[src/rtl/music_pkg.sv]
// music_pkg: MIDI constants and player state encoding shared by the note player.
package music_pkg;
  localparam logic [3:0] MIDI_NOTE_ON = 4'h9;
  localparam logic [3:0] MIDI_NOTE_OFF = 4'h8;
  localparam int MIDI_MSG_BYTES = 3;
  typedef enum logic [2:0] {IDLE, FETCH, LATCH, SEND_ON, GATE, SEND_OFF, REST} player_state_t;
endpackage

[src/rtl/note_sequence_player_if.sv]
// note_sequence_player_if: valid/ready MIDI byte stream toward the UART transmitter.
interface note_sequence_player_if;
  logic [7:0] tx_data;
  logic tx_valid;
  logic tx_ready;
  modport master (output tx_data, tx_valid, input tx_ready);
  modport slave (input tx_data, tx_valid, output tx_ready);
endinterface

[src/rtl/midi_msg_serializer.sv]
// midi_msg_serializer: sends a 3-byte MIDI message over valid/ready, pulses done on the last acceptance.
module midi_msg_serializer
  import music_pkg::*;
(
  input  logic        clk,
  input  logic        rst_n,
  input  logic        start,
  input  logic [23:0] msg,
  output logic        done,
  note_sequence_player_if.master tx
);
  localparam logic [1:0] LAST = 2'(MIDI_MSG_BYTES - 1);
  logic valid;
  logic [1:0] cnt;
  always_ff @(posedge clk or negedge rst_n)
    if (!rst_n) begin
      valid <= 1'b0;
      cnt <= '0;
    end else if (start) begin
      valid <= 1'b1;
      cnt <= '0;
    end else if (valid && tx.tx_ready) begin
      valid <= cnt != LAST;
      cnt <= cnt == LAST ? '0 : cnt + 2'd1;
    end
  assign done = valid && tx.tx_ready && cnt == LAST;
  assign tx.tx_valid = valid;
  assign tx.tx_data = !valid ? 8'h00 : cnt == 2'd0 ? msg[23:16] : cnt == 2'd1 ? msg[15:8] : msg[7:0];
endmodule

[src/rtl/note_sequence_player.sv]
// note_sequence_player: walks the note ROM, sending Note On, gate wait, Note Off, rest per step.
module note_sequence_player
  import music_pkg::*;
#(
  parameter int unsigned N = 3,
  parameter logic [3:0] CHANNEL = 4'd0,
  parameter logic [23:0] GATE_TICKS = 24'd6000000,
  parameter logic [23:0] REST_TICKS = 24'd6000000
) (
  input  logic         clk,
  input  logic         rst_n,
  input  logic         enable,
  output logic [N-1:0] index,
  input  logic [7:0]   note_in,
  input  logic [7:0]   velocity_in,
  note_sequence_player_if.master tx,
  output logic         busy
);
  player_state_t state, nxt;
  logic [23:0] timer;
  logic [7:0] note_r, vel_r;
  logic gate_end, rest_end, start, done, off;
  logic [23:0] msg;
  assign gate_end = state == GATE && timer == GATE_TICKS - 24'd1;
  assign rest_end = state == REST && timer == REST_TICKS - 24'd1;
  assign start = state == LATCH || gate_end;
  assign off = state == SEND_OFF;
  assign msg = {off ? MIDI_NOTE_OFF : MIDI_NOTE_ON, CHANNEL, note_r, off ? 8'h00 : vel_r};
  assign busy = state != IDLE;
  midi_msg_serializer u_ser (
    .clk(clk), .rst_n(rst_n), .start(start), .msg(msg), .done(done), .tx(tx)
  );
  always_ff @(posedge clk or negedge rst_n)
    if (!rst_n) state <= IDLE;
    else state <= nxt;
  always_comb begin
    nxt = state;
    case (state)
      IDLE:     nxt = enable ? FETCH : IDLE;
      FETCH:    nxt = LATCH;
      LATCH:    nxt = SEND_ON;
      SEND_ON:  nxt = done ? GATE : SEND_ON;
      GATE:     nxt = gate_end ? SEND_OFF : GATE;
      SEND_OFF: nxt = done ? REST : SEND_OFF;
      REST:     nxt = rest_end ? (enable ? FETCH : IDLE) : REST;
      default:  nxt = IDLE;
    endcase
  end
  // Data bytes must keep bit 7 clear so they never look like a status byte.
  always_ff @(posedge clk or negedge rst_n)
    if (!rst_n) begin
      index <= '0;
      timer <= '0;
      note_r <= '0;
      vel_r <= '0;
    end else begin
      index <= rest_end ? index + N'(1) : index;
      timer <= (state == GATE && !gate_end) || (state == REST && !rest_end) ? timer + 24'd1 : '0;
      if (state == LATCH) begin
        note_r <= note_in & 8'h7f;
        vel_r <= velocity_in & 8'h7f;
      end
    end
endmodule

[src/flat_wrapper.sv]
// flat-port wrapper written by rule: the top's interface ports become plain ports
module note_sequence_player_flat import music_pkg::*;
#(
  parameter int unsigned N = 3,
  parameter logic [3:0] CHANNEL = 4'd0,
  parameter logic [23:0] GATE_TICKS = 24'd6000000,
  parameter logic [23:0] REST_TICKS = 24'd6000000
)
  (clk, rst_n, enable, index, note_in, velocity_in, busy, tx_tx_data, tx_tx_valid, tx_tx_ready);
  note_sequence_player_if tx_i ();
  input  logic clk;
  input  logic rst_n;
  input  logic enable;
  output logic [N-1:0] index;
  input  logic [7:0] note_in;
  input  logic [7:0] velocity_in;
  output logic busy;
  output wire logic [$bits(tx_i.tx_data)-1:0] tx_tx_data;
  output wire logic [$bits(tx_i.tx_valid)-1:0] tx_tx_valid;
  input wire logic [$bits(tx_i.tx_ready)-1:0] tx_tx_ready;
  assign tx_tx_data = tx_i.tx_data;
  assign tx_tx_valid = tx_i.tx_valid;
  assign tx_i.tx_ready = tx_tx_ready;
  note_sequence_player #(.N(N), .CHANNEL(CHANNEL), .GATE_TICKS(GATE_TICKS), .REST_TICKS(REST_TICKS)) u_core (.clk(clk), .rst_n(rst_n), .enable(enable), .index(index), .note_in(note_in), .velocity_in(velocity_in), .tx(tx_i), .busy(busy));
endmodule
[config.mk]
export PLATFORM = ihp-sg13g2
export DESIGN_NAME = note_sequence_player_flat
export DESIGN_NICKNAME = d
export VERILOG_FILES = /design/src/rtl/music_pkg.sv /design/src/rtl/note_sequence_player_if.sv /design/src/rtl/midi_msg_serializer.sv /design/src/rtl/note_sequence_player.sv /design/src/flat_wrapper.sv
export SDC_FILE = /design/constraint.sdc
export NUM_CORES = 1
export LEC_CHECK = 0
export BUFFER_PORTS_ARGS = -buffer_cell sg13g2_buf_2
export CAP_MARGIN = 20
export CELL_PAD_IN_SITES_DETAIL_PLACEMENT = 1
export CELL_PAD_IN_SITES_GLOBAL_PLACEMENT = 1
export CORE_ASPECT_RATIO = 1.4
export CORE_UTILIZATION = 43
export CTS_CLUSTER_DIAMETER = 200
export CTS_CLUSTER_SIZE = 5
export DETAILED_ROUTE_END_ITERATION = 10
export PLACE_DENSITY_LB_ADDON = 0.1
export REMOVE_ABC_BUFFERS = 1
export SYNTH_ARGS = -nofsm -noshare
export SYNTH_HDL_FRONTEND = slang
export SYNTH_SLANG_ARGS = --single-unit
[constraint.sdc]
create_clock -name clk -period 2.4 [get_ports clk]
set_input_delay 0.36 -clock clk [delete_from_list [all_inputs] [get_ports clk]]
set_output_delay 0.36 -clock clk [all_outputs]
set_load 0.02 [all_outputs]
# Yosys cells after proc, flatten, opt, wreduce, memory -nomap -nowiden

Index checks and enable logic that the tools add are counted.

Bits in registers: 47
Bits of input ports: 20
Output and inout bits: 13

Add/sub/neg operators: 3
Equality and inequality tests: 10
Muxes and demuxes: 17
Reduce and logical (&&, ||, !) cells: 14

Operators with widths:

| cell                  | count |
|---|---|
| $add 24x1->24 const B | 1 |
| $eq 24x23->1 const B  | 1 |
| $mux 24               | 1 |
| $mux 8                | 3 |
| $pmux 3 s7            | 1 |
| $eq 3x3->1 const B    | 3 |
| $mux 2                | 4 |
| $mux 7                | 1 |
| $eq 3x2->1 const B    | 2 |
| $logic_and 1x1->1     | 6 |
| $mux 3                | 2 |
| $mux 1                | 5 |
| $add 3x1->3 const B   | 1 |
| $eq 3x1->1 const B    | 1 |
| $logic_not 3->1       | 1 |
| $reduce_bool 3->1     | 1 |
| $add 2x1->2 const B   | 1 |
| $eq 2x1->1 const B    | 1 |
| $eq 2x2->1 const B    | 1 |
| $logic_not 1->1       | 2 |
| $logic_not 2->1       | 1 |
| $logic_or 1x1->1      | 2 |
| $ne 2x2->1 const B    | 1 |
| $reduce_bool 2->1     | 1 |

# Logic depth before layout (Yosys ltp)

Gate-level depths: netlist (run 1).

Word-level depth: 6
Depth in mapped cells: 6

# Cells and area by module

From an unflattened synthesis (run 1), not the netlist that was laid out.

Cell total of the unflattened synthesis: 250
Area, all modules: 4661.2 sq um

Modules (own cells, without submodules):

| module               | instances | cells each | area an instance (sq um) | sequential area each (sq um) |
|---|---|---|---|---|
| note_sequence_player | 1         | 200        | 4017.0                   | 2155.5 |
| midi_msg_serializer  | 1         | 50         | 644.1                    | 147.0 |

# Least setup slack after synthesis (run 1)

No wires, ideal clock.

Path kind: register to register
Start point: register u_core.timer[0]
End point: register u_core.timer[23]
Arrival: 1037 ps
Data required time: 2280 ps
Slack: 1242 ps
Cell stages (with the launch flop): 7
Period minus slack after synthesis: 1158 ps
Cell sequence: dfrbpq_1 -> nand4_1 -> buf_2 -> nor4_2 -> nand3_1 -> xor2_1 -> nor2_2

Longest elaborated chain between the ends: 6
Elaborated cells between the ends (all ways): 10

Ends and longest elaborated chain:

| what                                                  | line                       | text |
|---|---|---|
| from (decl)                                           | note_sequence_player.sv:20 | `logic [23:0] timer;` |
| from (signal assigned)                                | note_sequence_player.sv:58 | `timer <= (state == GATE && !gate_end) \|\| (state == REST && !rest_end) ? timer + 24'd1 : '0;` |
| branches (longest 5 deep; another with $add 24x1->24) | -                          |  |
| $mux 24 *                                             | note_sequence_player.sv:58 |  |

Every way passes the cells marked *.
A chain may end at the register's enable or synchronous reset.

# Worst setup path in the final report (run 1)

Start point: register u_core.timer[8]
End point: register u_core.timer[18]

The elaborated chain is that of the path after synthesis.

==> results of run 1 <==
==> registers in the layout, indices dropped and copies added, names as in the netlist <==
signal and flops:
u_core.vel_r 7, u_core.state 3, u_core.u_ser.tx.tx_valid 1, u_core.index 3
u_core.timer 24, u_core.u_ser.cnt 2, u_core.note_r 7
==> worst max path at each step <==
stage                     slack, ps             from  depth (start not counted)          endpoint
after floorplan                1030  u_core.timer[0]                          4   u_core.state[0]
after global placement          770  u_core.timer[8]                          7  u_core.timer[18]
after detailed placement        750  u_core.timer[0]                          7  u_core.timer[18]
after CTS                       740  u_core.timer[0]                          7  u_core.timer[18]
after global routing            590  u_core.timer[7]                          7  u_core.timer[15]
final                           790  u_core.timer[8]                          7  u_core.timer[18]
==> cells by family after synthesis <==
| family | synth area share (%) |
|---|---|
| and+or+nand+nor | 22.7 |
| muxes | 6.15 |
| DFF | 55.8 |
| xor gates and xnor gates | 9.14 |
| AOI/OAI and AO/OA | 4.52 |
| buffers and inverters | 1.71 |
==> layer usage <==
metal   up-vias  routed length [um]  part of all wire [%]  global-route usage, %
Metal1      877                   -                     -                      -
Metal2      646                3640                    58                   15.4
Metal3        9                2600                    41                   7.63
Metal4        0                  27                  0.43                      0
Metal5        -                   0                     0                      0
==> cells in the mapped netlist, types with 4 or more instances <==
| library cell | instances | area [um^2] |
|---|---|---|
| dfrbpq_1 | 47 | 2300 |
| a22oi_1 | 9 | 97.6 |
| xnor2_1 | 9 | 131 |
| xor2_1 | 17 | 247 |
| nand3_1 | 11 | 99.8 |
| nor2_1 | 25 | 181 |
| and2_1 | 13 | 118 |
| a21oi_1 | 4 | 36.3 |
| mux2_1 | 14 | 254 |
| nand2_1 | 17 | 123 |
| nor2b_1 | 14 | 127 |
| nor2_2 | 4 | 43.5 |
| nand2b_1 | 5 | 45.4 |
| nand4_1 | 6 | 65.3 |
==> power groups by stage <==
stage	sequential, W	combinational, W	clock, W
4_1_cts	0.00105	0.0000215	0.000313
2_1_floorplan	0.00106	0.0000000208	0
6_report	0.00105	0.0000209	0.000303
3_5_place_dp	0.00106	0.0000215	0
3_3_place_gp	0.00106	0.0000212	0
5_1_grt	0.00104	0.0000238	0.000342
==> metrics by stage <==
step | instances | setup WS [ps] | power, W | cell area [um^2]
floorplan | 212 | 1030 | 0.00106 | 4070
global placement | 256 | 769 | 0.00108 | 4450
detailed placement | 256 | 747 | 0.00108 | 4450
CTS | 266 | 737 | 0.00138 | 4590
global route | 266 | 589 | 0.00141 | 4590
finish | 266 | 789 | 0.00137 | 4590
==> cells in the final DEF, fill, tap and decap left out, types with 5 or more instances in the layout <==
master	n
mux2_1	14
buf_4	9
nand2b_1	5
nand3_1	11
nand4_1	6
buf_1	12
buf_2	32
xnor2_1	9
nor2_1	25
dfrbpq_1	47
nor2b_1	14
and2_1	13
xor2_1	17
a22oi_1	9
nand2_1	17
==> final cells by class <==
type                    count  share of cell area (%)
flip-flops and latches     47                    50.2
clock buffers               9                    2.85
clock inverters             1                   0.119
multi-input cells         162                    38.3
repair buffers             44                    8.23
inverters                   3                   0.356
==> flow_metrics.tcl, run 1 <==
set metrics [dict create \
    die_x_um 118 \
    setup_viol 0 \
    io_pins 33 \
    r2r_cells 7 \
    ys_seq_area_share_pct 55.8 \
    drt-wirelength-per-cell_um 23.5 \
    min_to "u_core.index[2]" \
    intPower_w 0.00119 \
    switching_share_pct 12.8 \
    htree_num_levels 3 \
    p_leak_nw 291 \
    clock_power_share_pct 22.1 \
    min_from "u_core.index[2]" \
    dp_hpwl_um 4860 \
    n_fill_cell 628 \
    start_util_pct 44.3 \
    cts_root_buf "buf_4" \
    crit_arrival_ps 1720 \
    final.period_utilization_pct 67.1 \
    outcome "completed" \
    ys.flop_type "dfrbpq_1" \
    firstDrtPassIters 3 \
    fp.coreArea_mm2 0.00931 \
    cts_hold_buffers 0 \
    antenna_found_initial 0 \
    required_ps 2510 \
    finClkSkew_ps 2.11 \
    switchingPower_w 0.000176 \
    synthesis.area_mm2 0.00413 \
    num_antenna_cells 0 \
    rrSetupSlack_ps 790 \
    regArea_mm2 0.00230 \
    route.detailed.drc 0 \
    drv_fanout 0 \
    grtUsageTotal_pct 5.48 \
    r2r_end "u_core.timer[18]" \
    drv_cap 0 \
    hold_violations 0 \
    crit_chain "nor2b_1 > nand4_1 > nor4_2 > nand2b_1 > buf_1 > buf_1 > nor2_1" \
    cts_tree "built" \
    cts_max_path_buffers 2 \
    cts_setup_buffers 0 \
    wl_um 6260 \
    ant_nets 0 \
    report.final.slew_viol_count 0 \
    min-delay-path-class "reg2reg" \
    grt_max_degree 9 \
    finalWeightedCongestion 0.494 \
    clock-sinks 47 \
    path_clk_slew_ps 40 \
    nets 287 \
    power_frac_seq_pct 76.4 \
    crit_fanout 7 \
    rsz0062_at_grt "no" \
    cts_resized 0 \
    slowest_delay_ps 310 \
    end_kind "flop" \
    syn_inst 218 \
    crit_type "reg2reg" \
    relSlewSlack_pct 84.7 \
    io_buffers 30 \
    crit_buf_inv 2 \
    drt_iter0_markers 55 \
    min_period_ps 1610 \
    yosysWarnings 1 \
    tap_cells 0 \
    crit_path_frequent_cell "buf_1" \
    multi_input_area_mm2 0.00175 \
    grt_pass1_wl_um 10800 \
    layout-drive-gt1-share_pct 17.7 \
    vdd_drop_max_v 0.00172 \
    die_y_um 151 \
    powerDensity_mw_per_mm2 299 \
    crit_slowest_cell "nor4_2" \
    avgSynthCellArea_um2 18.9 \
    startpoint_type "flop" \
    area_growth_pct 11.1 \
    grt_pass1_vias 1787 \
    whs_ps 280 \
    cp_top_family "simple AND/OR/NAND/NOR gates" \
    die_area_mm2 0.0178 \
    power_frac_comb_pct 1.5 \
    vias 1532 \
    postLayoutCoreUtil_pct 49.3 \
    via_per_inst 5.76 \
    synth.distinct_cells 27 \
    rows 30 \
    clkLatencyLatePin_ps 230 \
    fmax_mhz 621 \
    cts-buffers-inserted 9 \
    tightest_slew_ps 383 \
    grt_overflow 0 \
    finalSetupTns_ps 0 \
    reg2reg_from "u_core.timer[8]" \
    ys_seq_elements 47 \
    hold_path_depth 1 \
]
Power figures use the tool's default switching activity.
==> inputs of run 2 (changes only) <==
--- a/config.mk
+++ b/config.mk
@@ -10,7 +10,7 @@
 export CELL_PAD_IN_SITES_DETAIL_PLACEMENT = 1
 export CELL_PAD_IN_SITES_GLOBAL_PLACEMENT = 1
 export CORE_ASPECT_RATIO = 1.4
-export CORE_UTILIZATION = 43
+export CORE_UTILIZATION = 42
 export CTS_CLUSTER_DIAMETER = 200
 export CTS_CLUSTER_SIZE = 5
 export DETAILED_ROUTE_END_ITERATION = 10
==> constraint.sdc (replaced) <==
create_clock -name clk -period 1.43 [get_ports clk]
set_input_delay 0.2145 -clock clk [delete_from_list [all_inputs] [get_ports clk]]
set_output_delay 0.2145 -clock clk [all_outputs]
set_load 0.02 [all_outputs]
==> flow_metrics.tcl, run 2 (synthesis results as in run 1) <==
set metrics [dict create \
    report.final.slew_viol_count 0 \
    drv_cap 0 \
    io_pins 33 \
    die_area_mm2 0.0181 \
    cts-buffers-inserted 9 \
    outcome "completed" \
    vias 1603 \
    crit_fanout 8 \
    nets 296 \
    fmax_mhz 786 \
    final_cell_mix "dfrbpq_1, buf_2, nor2_1, xor2_1" \
    setup_viol 0 \
    area_growth_pct 13.7 \
    largest_reg_flops 24 \
    startpoint_type "flop" \
    route.detailed.drc 0 \
    final_common_cell "dfrbpq_1" \
    min_period_ps 1270 \
    cts_tree "built" \
    via_per_inst 5.83 \
    grt_max_degree 9 \
    min_from "velocity_in[4]" \
    n_fill_cell 635 \
    cts_max_path_buffers 2 \
    end_kind "output pin" \
    final.period_utilization_pct 88.9 \
    crit_type "reg2out" \
    finClkSkew_ps 3.32 \
    htree_num_levels 3 \
    use_metal4_pct 0 \
    cts_root_buf "buf_4" \
    crit_arrival_ps 1060 \
    die_y_um 152 \
    start_util_pct 43.6 \
    grt_util_metal3_pct 7.78 \
    grt_util_metal2_pct 15.5 \
    powerDensity_mw_per_mm2 491 \
    ant_nets 0 \
    min_to "u_core.vel_r[4]" \
    layout-drive-gt1-share_pct 20.4 \
    rows 30 \
    drt_iter0_markers 63 \
    r2r_cells 6 \
    die_x_um 119 \
    vdd_drop_max_v 0.00406 \
    drv_fanout 0 \
    finalWeightedCongestion 0.491 \
    postLayoutCoreUtil_pct 49.6 \
    clkLatencyLatePin_ps 230 \
    clock-sinks 47 \
    grtUsageTotal_pct 5.60 \
    grt_pass1_wl_um 11200 \
    rsz0062_at_grt "no" \
    min-delay-path-class "in2reg" \
    r2r_end "u_core.u_ser.tx.tx_valid" \
    rrSetupSlack_ps 170 \
    wl_um 6670 \
    firstDrtPassIters 4 \
    relSlewSlack_pct 86.3 \
    regArea_mm2 0.00230 \
    reg2reg_from "u_core.timer[15]" \
    grt_pass1_vias 1798 \
    fp.coreArea_mm2 0.00947 \
    required_ps 1220 \
    hold_violations 0 \
    p_leak_nw 297 \
    num_antenna_cells 0 \
    top_register "u_core.timer" \
    hold_path_depth 2 \
    top_regs "u_core.timer: 24 flops, u_core.note_r: 7 flops, u_core.vel_r: 7 flops" \
    drt-wirelength-per-cell_um 24.2 \
    path_clk_slew_ps 50 \
    tap_cells 0 \
    busiest_layer "Metal2" \
    multi_input_area_mm2 0.00177 \
    antenna_found_initial 0 \
    io_buffers 30 \
    tightest_slew_ps 343 \
    grt_overflow 0 \
    dp_hpwl_um 5070 \
    finalSetupTns_ps 0 \
]
==> run 2: worst max-delay path by stage <==
stage	from	end	slack, ps	depth (start not counted)
after floorplan	u_core.timer[0]	u_core.state[0]	60	4
after global placement	u_core.timer[9]	u_core.u_ser.tx.tx_valid	160	6
after detailed placement	u_core.timer[15]	u_core.u_ser.tx.tx_valid	170	6
after CTS	u_core.state[2]	tx_tx_data[2]	30	5
after global routing	u_core.timer[9]	u_core.u_ser.tx.tx_valid	20	6
final	u_core.state[2]	tx_tx_data[2]	160	5
==> run 2: worst max-delay path: stages (launching register included) <==
cell and delay (ps):
dfrbpq_2 230, nor2b_2 170, nand2_2 160, a22oi_1 120, nor2b_1 50, buf_2 100
==> run 2: stage by stage <==
stage | hold WS, ps | instance area, um^2 | power, W | worst slack, ps | cells
final | 170 | 4690 | 0.00231 | 158 | 275
after global routing | 139 | 4690 | 0.00239 | 23.0 | 275
after CTS | 158 | 4680 | 0.00233 | 32.3 | 275
after detailed placement | 276 | 4550 | 0.00182 | 171 | 265
after global placement | 271 | 4550 | 0.00182 | 160 | 265
after floorplan | 283 | 4070 | 0.00178 | 61.6 | 212
==> run 2: cell type report <==
| class | instances | area share, % |
|---|---|---|
| inverter | 3 | 0.348 |
| clock inverter | 1 | 0.116 |
| timing repair buffer | 53 | 10.1 |
| multi-input combinational | 162 | 37.6 |
| clock buffer | 9 | 2.78 |
| sequential | 47 | 49.1 |
==> run 2: repair_timing <==
item                                    CTS  global route
gates resized for setup                   1             3
hold buffers                              0             0
setup buffers                             0             0
endpoints found under the setup margin    7             7
pin swaps                                 0             0
==> run 2: per-layer routing <==
metal | up-vias | routed length [um]
Metal4 | 0 | 43
Metal3 | 10 | 2660
Metal2 | 698 | 3960
Metal1 | 895 | -
Metal5 | - | 0
==> run 2: power breakdown <==
group          switching [W]  internal, W
sequential                 0      0.00176
combinational      0.0000212    0.0000164
clock               0.000279     0.000233
==> inputs of run 3 (changes only) <==
--- a/config.mk
+++ b/config.mk
@@ -10,7 +10,7 @@
 export CELL_PAD_IN_SITES_DETAIL_PLACEMENT = 1
 export CELL_PAD_IN_SITES_GLOBAL_PLACEMENT = 1
 export CORE_ASPECT_RATIO = 1.4
-export CORE_UTILIZATION = 42
+export CORE_UTILIZATION = 43
 export CTS_CLUSTER_DIAMETER = 200
 export CTS_CLUSTER_SIZE = 5
 export DETAILED_ROUTE_END_ITERATION = 10
==> constraint.sdc (replaced) <==
create_clock -name clk -period 1.45 [get_ports clk]
set_input_delay 0.2175 -clock clk [delete_from_list [all_inputs] [get_ports clk]]
set_output_delay 0.2175 -clock clk [all_outputs]
set_load 0.02 [all_outputs]
==> flow_metrics.tcl, run 3 (synthesis results as in run 1) <==
set metrics [dict create \
    reg2reg_from "u_core.timer[0]" \
    firstDrtPassIters 4 \
    ant_nets 0 \
    final_area_mm2 0.00469 \
    grtUsageTotal_pct 5.88 \
    drt_iter0_markers 55 \
    startpoint_type "flop" \
    crit_buf_inv 2 \
    finalSetupTns_ps 0 \
    report.final.slew_viol_count 0 \
    crit_fanout 8 \
    cts_tree "built" \
    fp.coreArea_mm2 0.00931 \
    grt_max_degree 9 \
    clock_power_share_pct 21.8 \
    intPower_w 0.00198 \
    placement.cell_area_mm2 0.00454 \
    grt_pass1_wl_um 11400 \
    cp_top_family "simple AND/OR/NAND/NOR gates" \
    htree_num_levels 3 \
    finClkSkew_ps 4.45 \
    path_clk_slew_ps 50 \
    power_w 0.00226 \
    tap_cells 0 \
    switchingPower_w 0.000284 \
    top_register "u_core.timer" \
    cts-buffers-inserted 9 \
    clkLatencyLatePin_ps 230 \
    nets 294 \
    rows 30 \
    power_frac_seq_pct 76.6 \
    fmax_mhz 726 \
    cts_root_buf "buf_4" \
    largest_reg_flops 24 \
    drt-wirelength-per-cell_um 25.0 \
    die_y_um 151 \
    start_util_pct 44.3 \
    dp_hpwl_um 5320 \
    rsz0062_at_grt "no" \
    die_x_um 118 \
    antenna_found_initial 0 \
    clock-sinks 47 \
    grt_pass1_vias 1854 \
    final_cell_mix "dfrbpq_1, buf_2, nor2_1, xor2_1" \
    io_buffers 30 \
    io_pins 33 \
    crit_chain "nand4_1 > buf_2 > nor4_2 > buf_1 > nand3_1 > xor2_1 > nor2_2" \
    slowest_delay_ps 240 \
    finalWeightedCongestion 0.497 \
    layout-drive-gt1-share_pct 19.4 \
    vdd_drop_max_v 0.00264 \
    setup_viol 0 \
    p_leak_nw 285 \
    wl_um 6840 \
    min_period_ps 1380 \
    drv_cap 0 \
    die_area_mm2 0.0178 \
    route.detailed.drc 0 \
    top_regs "u_core.timer: 24 flops, u_core.note_r: 7 flops, u_core.vel_r: 7 flops" \
    final.period_utilization_pct 95.0 \
    crit_arrival_ps 1490 \
    outcome "completed" \
    tightest_slew_ps 306 \
    num_antenna_cells 0 \
    hold_violations 0 \
    final_common_cell "dfrbpq_1" \
    cts_hold_buffers 0 \
    area_growth_pct 13.6 \
    crit_type "reg2reg" \
    switching_share_pct 12.6 \
    cts_setup_buffers 0 \
    crit_start "u_core.timer[0]" \
    min_from "note_in[3]" \
    cts_max_path_buffers 2 \
    grt_overflow 0 \
    end_kind "flop" \
    crit_slowest_cell "dfrbpq_1" \
    powerDensity_mw_per_mm2 482 \
    required_ps 1560 \
    via_per_inst 5.96 \
    relSlewSlack_pct 87.8 \
    vias 1627 \
    power_frac_comb_pct 1.5 \
    drv_fanout 0 \
    min-delay-path-class "in2reg" \
]
run 3: cell count changes in the layout (fill, tap and decap cells not counted):
cell,before,now
buf_2,35,32
buf_8,1,2
dfrbpq_1,46,47
dfrbpq_2,1,0
run 3: path summary, 6_finish.rpt:
kind | to | slack [ps] | cells after the start
max reg2reg | u_core.timer[17] | 70 | 7
min in group asynchronous | u_core.vel_r[4] | 220 | 1
max | u_core.timer[17] | 70 | 7
max in group asynchronous | u_core.note_r[0] | 830 | 3
min reg2reg | u_core.index[2] | 280 | 1
min | u_core.note_r[3] | 180 | 2
run 3: repair_timing:
action / in CTS / in global routing
resized for setup: 1 / 2
gates cloned: 0 / 0
setup endpoints to repair: 7 / 7
endpoints found under the hold margin: 0 / 0
run 3: power by group through the flow:
stage / clock, W / combinational (W) / sequential, W
after global routing: 0.000565 / 0.0000396 / 0.00173
after global placement: 0 / 0.0000354 / 0.00175
final: 0.000494 / 0.0000349 / 0.00173
after floorplan: 0 / 0.0000000208 / 0.00176
after CTS: 0.000514 / 0.0000359 / 0.00173
after detailed placement: 0 / 0.0000358 / 0.00175
run 3: cell type report:
type,count,area (um^2)
fillers,624,4620
repair buffers,51,468
inverters,3,16.3
clock buffers,9,131
clock inverters,1,5.44
multi-input cells,162,1770
flip-flops and latches,47,2300
run 3: routing by layer:
layer	wire length (um)	global-route usage, %	vias up	part of all wire (%)
Metal5	0	0	-	0
Metal4	16	0	0	0.23
Metal3	2830	8.37	8	41
Metal2	3990	16.3	731	58
Metal1	-	-	888	-
run 3: worst register-to-register path, stage delays in order, from the launching register on:
cell      delay, ps
dfrbpq_1        240
nand4_1         130
buf_2           140
nor4_2          180
buf_1           210
nand3_1         150
xor2_1          140
nor2_2           60
run 3: through the flow:
step	hold WS [ps]	cells	utilization, %	setup slack (ps)
2_1_floorplan	283	212	-	81.6
3_3_place_gp	270	263	48.8	146
3_5_place_dp	274	263	48.8	90.2
4_1_cts	167	273	50.3	34.7
5_1_grt	161	273	50.4	5.85
6_report	180	273	50.4	72.6
